## src/rtl/alu_arbiter.sv

```systemverilog
// Round-robin arbiter sharing one combinational ALU between two valid/ready requesters.
// Operands are registered, the ALU settles for one cycle, and the result returns on the winner's channel.
module alu_arbiter #(
    parameter int WIDTH = 16,
    parameter int OPW   = 5
) (
    input  logic             clk,
    input  logic             rst_n,
    input  logic             req0_valid,
    output logic             req0_ready,
    input  logic [OPW-1:0]   req0_op,
    input  logic [WIDTH-1:0] req0_x,
    input  logic [WIDTH-1:0] req0_y,
    input  logic             req1_valid,
    output logic             req1_ready,
    input  logic [OPW-1:0]   req1_op,
    input  logic [WIDTH-1:0] req1_x,
    input  logic [WIDTH-1:0] req1_y,
    output logic             resp0_valid,
    input  logic             resp0_ready,
    output logic             resp1_valid,
    input  logic             resp1_ready,
    output logic [WIDTH-1:0] resp_z,
    output logic [OPW-1:0]   alu_op,
    output logic [WIDTH-1:0] alu_x,
    output logic [WIDTH-1:0] alu_y,
    input  logic [WIDTH-1:0] alu_z,
    output logic             busy
);

    typedef enum logic [1:0] {
        ST_IDLE = 2'd0,
        ST_EXEC = 2'd1,
        ST_RESP = 2'd2
    } state_t;

    state_t           state_r;
    logic             owner_r;
    logic             last_grant_r;
    logic [OPW-1:0]   alu_op_r;
    logic [WIDTH-1:0] alu_x_r;
    logic [WIDTH-1:0] alu_y_r;
    logic [WIDTH-1:0] resp_z_r;
    logic             resp0_valid_r;
    logic             resp1_valid_r;
    logic             busy_r;

    logic             grant0_s;
    logic             grant1_s;
    logic             idle_s;
    logic             owner_ready_s;

    // Round-robin grant: on a tie the requester that did not win last time goes first.
    always_comb begin
        grant0_s = 1'b0;
        grant1_s = 1'b0;
        if (req0_valid && req1_valid) begin
            if (last_grant_r) begin
                grant0_s = 1'b1;
            end else begin
                grant1_s = 1'b1;
            end
        end else if (req0_valid) begin
            grant0_s = 1'b1;
        end else if (req1_valid) begin
            grant1_s = 1'b1;
        end else begin
            grant0_s = 1'b0;
            grant1_s = 1'b0;
        end
    end

    // Ready is suppressed while reset is held so every output reads 0 during reset.
    assign idle_s        = (state_r == ST_IDLE) && rst_n;
    assign req0_ready    = idle_s & grant0_s;
    assign req1_ready    = idle_s & grant1_s;
    assign owner_ready_s = owner_r ? resp1_ready : resp0_ready;

    // Control FSM with operand, result and response-valid registers.
    always_ff @(posedge clk or negedge rst_n) begin
        if (!rst_n) begin
            state_r       <= ST_IDLE;
            owner_r       <= 1'b0;
            last_grant_r  <= 1'b1;
            alu_op_r      <= {OPW{1'b0}};
            alu_x_r       <= {WIDTH{1'b0}};
            alu_y_r       <= {WIDTH{1'b0}};
            resp_z_r      <= {WIDTH{1'b0}};
            resp0_valid_r <= 1'b0;
            resp1_valid_r <= 1'b0;
            busy_r        <= 1'b0;
        end else begin
            case (state_r)
                ST_IDLE: begin
                    if (req1_ready) begin
                        alu_op_r     <= req1_op;
                        alu_x_r      <= req1_x;
                        alu_y_r      <= req1_y;
                        owner_r      <= 1'b1;
                        last_grant_r <= 1'b1;
                        state_r      <= ST_EXEC;
                        busy_r       <= 1'b1;
                    end else if (req0_ready) begin
                        alu_op_r     <= req0_op;
                        alu_x_r      <= req0_x;
                        alu_y_r      <= req0_y;
                        owner_r      <= 1'b0;
                        last_grant_r <= 1'b0;
                        state_r      <= ST_EXEC;
                        busy_r       <= 1'b1;
                    end else begin
                        state_r      <= ST_IDLE;
                    end
                end
                ST_EXEC: begin
                    resp_z_r      <= alu_z;
                    resp0_valid_r <= ~owner_r;
                    resp1_valid_r <= owner_r;
                    state_r       <= ST_RESP;
                end
                ST_RESP: begin
                    if (owner_ready_s) begin
                        resp0_valid_r <= 1'b0;
                        resp1_valid_r <= 1'b0;
                        busy_r        <= 1'b0;
                        state_r       <= ST_IDLE;
                    end else begin
                        state_r       <= ST_RESP;
                    end
                end
                default: begin
                    resp0_valid_r <= 1'b0;
                    resp1_valid_r <= 1'b0;
                    busy_r        <= 1'b0;
                    state_r       <= ST_IDLE;
                end
            endcase
        end
    end

    assign alu_op      = alu_op_r;
    assign alu_x       = alu_x_r;
    assign alu_y       = alu_y_r;
    assign resp_z      = resp_z_r;
    assign resp0_valid = resp0_valid_r;
    assign resp1_valid = resp1_valid_r;
    assign busy        = busy_r;

endmodule

```

## config.mk

```make
export PLATFORM = asap7
export DESIGN_NAME = alu_arbiter
export DESIGN_NICKNAME = d
export VERILOG_FILES = /design/src/rtl/alu_arbiter.sv
export SDC_FILE = /design/constraint.sdc
export NUM_CORES = 1
export LEC_CHECK = 0
export BUFFER_PORTS_ARGS = -buffer_cell BUFx4_ASAP7_75t_R
export CORE_ASPECT_RATIO = 1.4
export CORE_MARGIN = 2
export CORE_UTILIZATION = 50
export CORNER = TC
export DETAILED_ROUTE_END_ITERATION = 10
export GPL_ROUTABILITY_DRIVEN = 0
export MAX_ROUTING_LAYER = M5
export PLACE_DENSITY = 0.88
export SKIP_CTS_REPAIR_TIMING = 1
export SLEW_MARGIN = 20
export SYNTH_ARGS = -nofsm -noshare
export SYNTH_HDL_FRONTEND = slang
export SYNTH_SLANG_ARGS = --single-unit
```

## constraint.sdc

```tcl
# times in ps, capacitances in fF
create_clock -name clk -period 430 [get_ports clk]
set_input_delay 86 -clock clk [delete_from_list [all_inputs] [get_ports clk]]
set_output_delay 86 -clock clk [all_outputs]
set_load 1 [all_outputs]
```

==> metrics.md, run 1 <==
| Metric | Value |
|---|---|
| Mean Syn Cell Area | `roughly 0.14 um^2` |
| YS warnings | `1` |
| Final wirelength | `1270 um` |
| Slew Limit Headroom | `between 40% and 50%` |
| Initial Util | `~52%` |
| CTS Sinks | `60` |
| Via/cell ratio | `6.16` |
| Peak supply drop | `~4.0 mV` |
| Req. time, crit path | `344 ps` |
| Residual DRC | `0` |
| Pwr Density | `13600 nW/um^2` |
| Top-count cell post-synth | `INVx1` |
| Max_cap viols | `0` |
| Asr flop ratio synth | `100%` |
| HP Class | `flip-flop to flip-flop` |
| WS Path Type | `flip-flop to primary output` |
| Synth-to-Final Area Change | `47.4%` |
| M3 routed WL | `around 600 um` |
| M2 wire length | `385 um` |
| # diodes | `0` |
| Die height | `15.2 um` |
| Top cell type's share of synthesized area | `slightly above 50%` |
| Main synth FF type | `DFFASRHQNx1` |
| Global-route wire length before repair | `1940 um` |
| Num CTS Buffers | `9` |
| Final std cells w/o fill | `605` |
| CTS tree | `done` |
| Fin Clk Skew | `roughly 3.5 ps` |
| Synth Instances | `~310` |
| Worst setup SP type | `flip-flop` |
| Core footprint | `between 80 and 90 um^2` |
| H-tree levels | `3` |
| Vias in the first global route | `3695` |
| Sum Neg Setup Slack | `0 ps` |
| Largest net degree at the start of global routing | `around 60` |
| DIE WIDTH | `12.0 um` |
| Status | `complete, no violations` |
| Pleak | `between 40 and 50 nW` |
| Via count | `3728` |
| # nets final | `between 600 and 700` |
| First drt pass iteration count | `4` |
| Fin. Hold Viols | `0` |
| Share of layout cells above drive strength 1 | `49.1%` |
| Post-synthesis cell area | `44.6 um^2` |
| Sequential element share of the synthesized area | `51.0%` |
| Overall routing resource usage | `11.1%` |
| Maximum clock frequency | `approximately 2800 MHz` |
| Number of I/O port buffers | `153` |
| Seq cells post-synth | `60` |
| Netlist cell types | `20` |
| Clock-pin slew on the worst setup and hold paths | `19 ps` |
| Placed insts | `589` |
| Final worst slack | `73.5 ps` |
| Final instance area | `~66 um^2` |
| Synth cell count leaders | `INVx1, DFFASRHQNx1, AO21x1` |
| Dpl cell area | `63.9 um^2` |
| Root buf cell | `BUFx4` |
| Top-Level Pins | `154` |
| Unrepaired setup endpoints after global routing | `false` |
| CTS Buffer Depth | `2` |
| Nature of the critical path endpoint | `primary output` |
| Routed M4 length | `170 um` |
| Setup Viol. Count Final | `0` |
| Dpl ws | `around 120 ps` |
| # rows | `40` |
| Per-cell routed wire length | `2.10 um` |
| Area leader, netlist | `DFFASRHQNx1` |
| Crit-path max FO | `20` |
| Final Max Tran Viols | `0` |
| Aggregate global routing overflow | `0` |
| Clock latency on the worst-skew pair | `61 ps` |
| Minimum clock period | `357 ps` |
| Layout fillers | `428` |
| Die area | `182 um^2` |
| Routed Antenna Nets | `0` |
| Crit share post-route | `roughly 83%` |
| Worst EP arrival | `271 ps` |
| Least-Margin Pin Slew | `approximately 190 ps` |
| HPWL after DPL | `1000 um` |
| Synth area leaders | `DFFASRHQNx1, OA22x2, AO21x1` |
| Iteration-0 DRC Markers | `between 100 and 150` |
==> layout by cell type, fill, tap and decap left out <==
| master | netlist | layout |
|---|---|---|
| AO211x2 | 1 | 1 |
| BUFx4 | 0 | 162 |
| BUFx6f | 2 | 1 |
| OAI21x1 | 3 | 3 |
| OA22x2 | 38 | 38 |
| AND3x1 | 15 | 15 |
| OA211x2 | 2 | 2 |
| OR3x1 | 4 | 4 |
| OA21x2 | 2 | 2 |
| NAND2x1 | 4 | 4 |
| INVx2 | 1 | 1 |
| AO21x1 | 54 | 54 |
| INVx1 | 64 | 64 |
| DFFASRHQNx1 | 60 | 60 |
| TIEHIx1 | 1 | 60 |
| BUFx3 | 7 | 6 |
| AND2x2 | 38 | 38 |
| BUFx2 | 11 | 2 |
| BUFx8 | 0 | 5 |
| NAND3x1 | 1 | 1 |
| AO32x1 | 2 | 2 |
==> logic make-up (layout without fill, tap and decap cells) <==
group,after synthesis,count (layout),share of synthesized area [%]
flip-flops,60,60,51.0
AND/OR/NAND/NOR,62,62,12.3
buffers and inverters,86,241,10.8
other,1,60,0.0980
AO/OA/AOI/OAI,102,102,25.8
==> metal layers <==
layer  GRT usage, %  share of wire (%)  up-vias
M7                -                  0        -
M6                -                  0        0
M5             5.02                9.4        0
M4             5.31                 13       97
M3             16.7                 47      300
M2             15.0                 30     1957
M1                -                  -     1374
==> path summary, 6_finish.rpt <==
kind	slack, ps	startpoint	end	depth (start not counted)
worst max-delay path	73	state_r[1]	req0_ready	4
worst max register to register	136	state_r[0]	alu_x[12]	5
worst min-delay path	57	last_grant_r	last_grant_r	1
min in group asynchronous	74	rst_n	resp_z[12]	2
worst min register to register	57	last_grant_r	last_grant_r	1
max in group asynchronous	280	rst_n	last_grant_r	2
==> flip-flops by register name (all words and copies together), names as in the netlist <==
name / count
state_r: 2
resp0_valid: 1
busy: 1
owner_r: 1
resp_z: 16
alu_y: 16
last_grant_r: 1
alu_op: 5
alu_x: 16
resp1_valid: 1
==> layout make-up <==
type | count | area, um^2 | area share [%]
Tie cell | 60 | 2.62 | 3.99
Inverter | 65 | 2.86 | 4.34
Timing Repair Buffer | 160 | 16.3 | 24.8
Sequential cell | 60 | 22.7 | 34.6
Multi-Input combinational cell | 164 | 17.0 | 25.9
Clock buffer | 16 | 1.94 | 2.95
Tap cell | 80 | 2.33 | 3.55
==> per-stage QoR <==
| stage | hold slack (ps) | utilization (%) | total power, mW |
|---|---|---|---|
| final | 57.2 | 77.3 | 0.894 |
| after global routing | 59.9 | 77.3 | 0.928 |
| after CTS | 57.7 | 77.3 | 0.901 |
| after detailed placement | 58.2 | 75.0 | 0.766 |
| after global placement | 57.6 | 75.0 | 0.758 |
| after floorplan | 55.1 | - | 0.581 |
==> critical path, cell delays in order, from the launching register on <==
cell         delay (ps)
DFFASRHQNx1          70
BUFx3                43
AND3x1               23
OA211x2              40
BUFx4                30
==> power by group <==
part	total [mW]	switching [mW]	internal [mW]
clock network	0.137	0.0569	0.0804
registers	0.315	0.0296	0.285
logic	0.442	0.184	0.259
total	0.894	0.270	0.624
Power figures use the tool's default switching activity.
==> inputs of run 2 (changes only) <==
Settings changed: CORE_UTILIZATION 50 to 49, PLACE_DENSITY 0.88 to 0.87.
Clock period 430 ps to 360 ps, I/O delays scaled along.
==> run 2 against run 1 <==
  * Flip-flop and latch count stayed put
  * Worst setup slack worse by 56 ps
  * Cell area hardly changed
  * Wire length is 2.0% lower
  * Register-to-register slack worse by 67 ps
  * Critical path type unchanged
==> metrics.md, run 2 (synthesis gave the netlist of run 1 again) <==
| Metric | Value |
|---|---|
| Global-route wire length before repair | `1900 um (was 1940 um)` |
| Core footprint | `88.5 um^2 (was 85.1 um^2)` |
| Iteration-0 DRC Markers | `83 (was 147)` |
| # nets final | `616 (unchanged)` |
| Hold WS | `15.6 ps (was 57.2 ps)` |
| Residual DRC | `0 (unchanged)` |
| Crit share post-route | `around 95%` |
| Vias in the first global route | `3683 (was 3695)` |
| Die height | `15.3 um (was 15.2 um)` |
| Largest net degree at the start of global routing | `46 (was 61)` |
| Pwr Density | `16100 nW/um^2 (was 13600 nW/um^2)` |
| Share of layout cells above drive strength 1 | `49.1% (unchanged)` |
| Area of the multi-input gates | `17.0 um^2 (unchanged)` |
| Overall routing resource usage | `10.6% (was 11.1%)` |
| Via count | `3702 (was 3728)` |
| Top-Level Pins | `154 (unchanged)` |
| # diodes | `0 (unchanged)` |
| Aggregate global routing overflow | `0 (unchanged)` |
| HP Class | `input port to asynchronous set/reset pin (was flip-flop to flip-flop)` |
| Final Max Tran Viols | `0 (unchanged)` |
| Least-Margin Pin Slew | `135 ps (was 188 ps)` |
| WS Path Type | `flip-flop to primary output (unchanged)` |
| Fin. Hold Viols | `0 (unchanged)` |
| Num CTS Buffers | `9 (unchanged)` |
| Most frequent cells in the layout | `BUFx4, INVx1, DFFASRHQNx1, TIEHIx1, AO21x1 (unchanged)` |
| Crit-path max FO | `12 (was 20)` |
| Setup Viol. Count Final | `0 (unchanged)` |
| CTS Buffer Depth | `2 (unchanged)` |
| Crit path launch | `state_r[0] (was state_r[1])` |
| Number of I/O port buffers | `153 (unchanged)` |
| CTS tree | `done (unchanged)` |
| Initial Util | `50.4% (was 52.4%)` |
| Maximum clock frequency | `just under 3000 MHz` |
| Fin Clk Skew | `3.41 ps (was 3.51 ps)` |
| Synth-to-Final Area Change | `47.4% (about the same)` |
| Slew Limit Headroom | `57.7% (was 41.1%)` |
| Worst setup SP type | `flip-flop (unchanged)` |
| Most common cell after layout, fill and taps aside | `BUFx4 (unchanged)` |
| Per-cell routed wire length | `2.06 um (was 2.10 um)` |
| Req. time, crit path | `288 ps (was 344 ps)` |
| FF+latch area | `22.7 um^2 (unchanged)` |
| H-tree levels | `3 (unchanged)` |
| Nature of the critical path endpoint | `primary output (unchanged)` |
| Root buf cell | `BUFx4 (unchanged)` |
| Max_cap viols | `0 (unchanged)` |
| Post-layout power | `1.06 mW (was 0.894 mW)` |
| Die area | `184 um^2 (was 182 um^2)` |
| Layout fillers | `457 (was 428)` |
| Sum Neg Setup Slack | `0 ps (unchanged)` |
| Pleak | `48.7 nW (was 48.8 nW)` |
| Clock-pin slew on the worst setup and hold paths | `19 ps (about the same)` |
| Worst EP arrival | `271 ps (about the same)` |
| DIE WIDTH | `12.1 um (was 12.0 um)` |
| First drt pass iteration count | `2 (was 4)` |
| Final instance area | `65.8 um^2 (about the same)` |
| Routed Antenna Nets | `0 (unchanged)` |
| CTS Sinks | `60 (unchanged)` |
| HPWL after DPL | `997 um (was 1000 um)` |
| Final worst slack | `17.2 ps (was 73.5 ps)` |
| Dpl cell area | `63.9 um^2 (about the same)` |
| Unrepaired setup endpoints after global routing | `false (unchanged)` |
| # rows | `41 (was 40)` |
| Via/cell ratio | `6.10 (was 6.16)` |
| Minimum clock period | `343 ps` |
| Dpl ws | `46.7 ps (was 122 ps)` |
| Clock latency on the worst-skew pair | `60 ps (was 61 ps)` |
| Reg2reg start | `state_r[0] (unchanged)` |
| Status | `complete, no violations (unchanged)` |
| Peak supply drop | `5.37 mV (was 3.98 mV)` |
| Final wirelength | `1250 um (was 1270 um)` |
==> run 2: cell types whose count changed in the layout (fill, tap and decap cells not counted) <==
| cell | previous run | this run |
|---|---|---|
| BUFx10 | 0 | 1 |
| BUFx2 | 2 | 3 |
| BUFx8 | 5 | 3 |
==> run 2: cell type report <==
| type | instances | area share (%) |
|---|---|---|
| Tie cell | 60 | 3.99 |
| Tap cell | 82 | 3.63 |
| Timing Repair Buffer | 160 | 24.8 |
| Inverter | 65 | 4.34 |
| Clock buffer | 16 | 2.84 |
| Multi-Input combinational cell | 164 | 25.9 |
| Sequential cell | 60 | 34.6 |
==> run 2: path summary, 6_finish.rpt <==
check                           slack (ps)  depth (start not counted)           end
worst min-delay path                    16                          1   resp0_valid
worst min register to register          57                          1  last_grant_r
worst max register to register          68                          6     alu_x[13]
worst max-delay path                    17                          4    req1_ready
max in group asynchronous              215                          2  last_grant_r
min in group clk                        52                          3    resp_z[11]
==> run 2: critical path, cell delays in order, from the launching register on <==
cell and delay [ps]:
DFFASRHQNx1 87, NAND3x1 34, AO211x2 32, INVx2 20, BUFx4 36
==> run 2: where the power goes <==
group / internal, mW / switching [mW]
logic: 0.309 / 0.219
clock network: 0.0920 / 0.0658
registers: 0.340 / 0.0346
==> run 2: per-stage QoR <==
step	std cells	utilization, %
finish	607	74.4
global route	607	74.4
CTS	607	74.4
detailed placement	591	72.2
global placement	591	72.2
floorplan	370	-
==> run 2: layer usage <==
metal  global-route usage (%)  vias to the layer above  wire length (um)
M4                       4.82                       89               160
M3                       15.1                      284               546
M1                          -                     1374                 -
M6                          -                        0                 0
M5                       5.68                        0               145
M2                       15.0                     1955               396
M7                          -                        -                 0
==> inputs of run 3 (changes only) <==
==> constraint.sdc (replaced) <==
# times in ps, capacitances in fF
create_clock -name clk -period 360 [get_ports clk]
set_input_delay 54 -clock clk [delete_from_list [all_inputs] [get_ports clk]]
set_output_delay 54 -clock clk [all_outputs]
set_load 1 [all_outputs]
==> run 3 against run 2 <==
  * Die area unchanged
  * Clock power about the same
  * Worst hold slack improved by 17 ps
  * Largest power group unchanged
  * Sequential power about the same
  * First-iteration DRC count increased by 65%
==> metrics.md, run 3 (synthesis gave the netlist of run 1 again) <==
| Metric | Value |
|---|---|
| Status | `complete, no violations (unchanged)` |
| Util after Layout | `74.5% (was 74.4%)` |
| # diodes | `0 (unchanged)` |
| Fin. Hold Viols | `0 (unchanged)` |
| Pwr Density | `16100 nW/um^2 (about the same)` |
| Via/cell ratio | `6.01 (was 6.10)` |
| Iteration-0 DRC Markers | `137 (was 83)` |
| Num CTS Buffers | `9 (unchanged)` |
| Residual DRC | `0 (unchanged)` |
| M2 wire length | `375 um (was 396 um)` |
| Root buf cell | `BUFx4 (unchanged)` |
| Most common cell after layout, fill and taps aside | `BUFx4 (unchanged)` |
| Final std cells w/o fill | `609 (was 607)` |
| Aggregate global routing overflow | `0 (unchanged)` |
| Clock-pin slew on the worst setup and hold paths | `20 ps (was 19 ps)` |
| Share of layout cells above drive strength 1 | `49.3% (was 49.1%)` |
| M3 routed WL | `549 um (was 546 um)` |
| Least-Margin Pin Slew | `195 ps (was 135 ps)` |
| Routed M4 length | `169 um (was 160 um)` |
| H-tree levels | `3 (unchanged)` |
| Final instance area | `65.9 um^2 (was 65.8 um^2)` |
| Post-layout power | `1.06 mW (about the same)` |
| HPWL after DPL | `983 um (was 997 um)` |
| DIE WIDTH | `12.1 um (unchanged)` |
| Peak supply drop | `5.05 mV (was 5.37 mV)` |
| Hold path depth | `3` |
| Clock latency on the worst-skew pair | `60 ps (about the same)` |
| Routed Antenna Nets | `0 (unchanged)` |
| Reg2reg start | `state_r[0] (unchanged)` |
| Final worst slack | `19.3 ps (was 17.2 ps)` |
| Max_cap viols | `0 (unchanged)` |
| Overall routing resource usage | `10.5% (was 10.6%)` |
| R2R Path End | `alu_y[2] (was alu_x[13])` |
| Initial Util | `50.4% (unchanged)` |
| Worst EP arrival | `287 ps (was 271 ps)` |
| Layout fillers | `468 (was 457)` |
| Per-cell routed wire length | `2.04 um (was 2.06 um)` |
| Worst setup SP type | `flip-flop (unchanged)` |
| Dpl cell area | `64.0 um^2 (was 63.9 um^2)` |
| CTS Buffer Depth | `2 (unchanged)` |
| Worst Hold Launch | `alu_z[12]` |
| Die area | `184 um^2 (unchanged)` |
| Crit share post-route | `94.7% (was 95.2%)` |
| Nature of the critical path endpoint | `primary output (unchanged)` |
| R2R Setup Slk | `66 ps (was 68 ps)` |
| # nets final | `618 (was 616)` |
| First drt pass iteration count | `4 (was 2)` |
| Req. time, crit path | `306 ps (was 288 ps)` |
| # rows | `41 (unchanged)` |
| Global-route wire length before repair | `1850 um (was 1900 um)` |
| Number of I/O port buffers | `153 (unchanged)` |
| Final wirelength | `1240 um (was 1250 um)` |
| Slew Limit Headroom | `39.0% (was 57.7%)` |
| Fin Clk Skew | `3.21 ps (was 3.41 ps)` |
| CTS tree | `done (unchanged)` |
| WS Path Type | `flip-flop to primary output (unchanged)` |
| Largest net degree at the start of global routing | `61 (was 46)` |
| Most frequent cells in the layout | `BUFx4, INVx1, DFFASRHQNx1, TIEHIx1, AO21x1 (unchanged)` |
| Dpl ws | `68.1 ps (was 46.7 ps)` |
| Core footprint | `88.5 um^2 (unchanged)` |
| Vias in the first global route | `3596 (was 3683)` |
| CTS Sinks | `60 (unchanged)` |
| Setup Viol. Count Final | `0 (unchanged)` |
| Die height | `15.3 um (unchanged)` |
| Via count | `3663 (was 3702)` |
| Unrepaired setup endpoints after global routing | `false (unchanged)` |
| Placed insts | `593 (was 591)` |
| Crit-path max FO | `31 (was 12)` |
| Reg2Reg Depth | `5 (was 6)` |
| Top-Level Pins | `154 (unchanged)` |
| Hold Path End | `resp_z[12]` |
| Maximum clock frequency | `2930 MHz (was 2920 MHz)` |
| Pleak | `48.8 nW (was 48.7 nW)` |
| Final Max Tran Viols | `0 (unchanged)` |
| Minimum clock period | `341 ps (was 343 ps)` |
| HP Class | `input port to flip-flop (was input port to asynchronous set/reset pin)` |
| Synth-to-Final Area Change | `47.7% (was 47.4%)` |
run 3: cell types whose count changed in the layout (fill, tap and decap cells not counted):
| cell | previous run | this run |
|---|---|---|
| INVx2 | 1 | 0 |
| BUFx3 | 6 | 9 |
| BUFx6f | 1 | 0 |
| INVx3 | 0 | 1 |
run 3: critical path, cell delays in order, from the launching register on:
cell         delay, ps
DFFASRHQNx1         85
NAND3x1             32
AO211x2             33
INVx3               31
BUFx4               44
run 3: worst max path at each step:
stage / startpoint / to
finish: state_r[0] / req1_ready
global route: state_r[0] / req1_ready
CTS: state_r[0] / req1_ready
detailed placement: state_r[0] / req1_ready
global placement: state_r[0] / req1_ready
floorplan: state_r[0] / alu_x[10]
run 3: layer usage:
layer | track usage (%) | vias to the layer above | share of wire (%)
M1 | - | 1378 | -
M2 | 14.5 | 1892 | 30
M3 | 14.7 | 300 | 44
M4 | 4.69 | 93 | 14
M5 | 6.21 | 0 | 12
M6 | - | 0 | 0
M7 | - | - | 0
run 3: per-stage QoR:
step | setup TNS [ps] | hold WS, ps
2_1_floorplan | 0 | 27.3
3_3_place_gp | 0 | 57.5
3_5_place_dp | 0 | 57.2
4_1_cts | -1.27 | 31.4
5_1_grt | 0 | 29.1
6_report | 0 | 33.1
run 3: layout make-up:
type	count	area [um^2]	share of cell area, %
clock buffer	16	1.87	2.83
inverter	65	2.87	4.36
multi-input combinational	164	17.0	25.8
sequential	60	22.7	34.5
tap	82	2.39	3.63
tie	60	2.62	3.98
timing repair buffer	162	16.4	24.9
run 3: where the power goes:
part / switching [mW] / internal [mW]
registers: 0.0344 / 0.341
clock network: 0.0675 / 0.0920
logic: 0.218 / 0.310
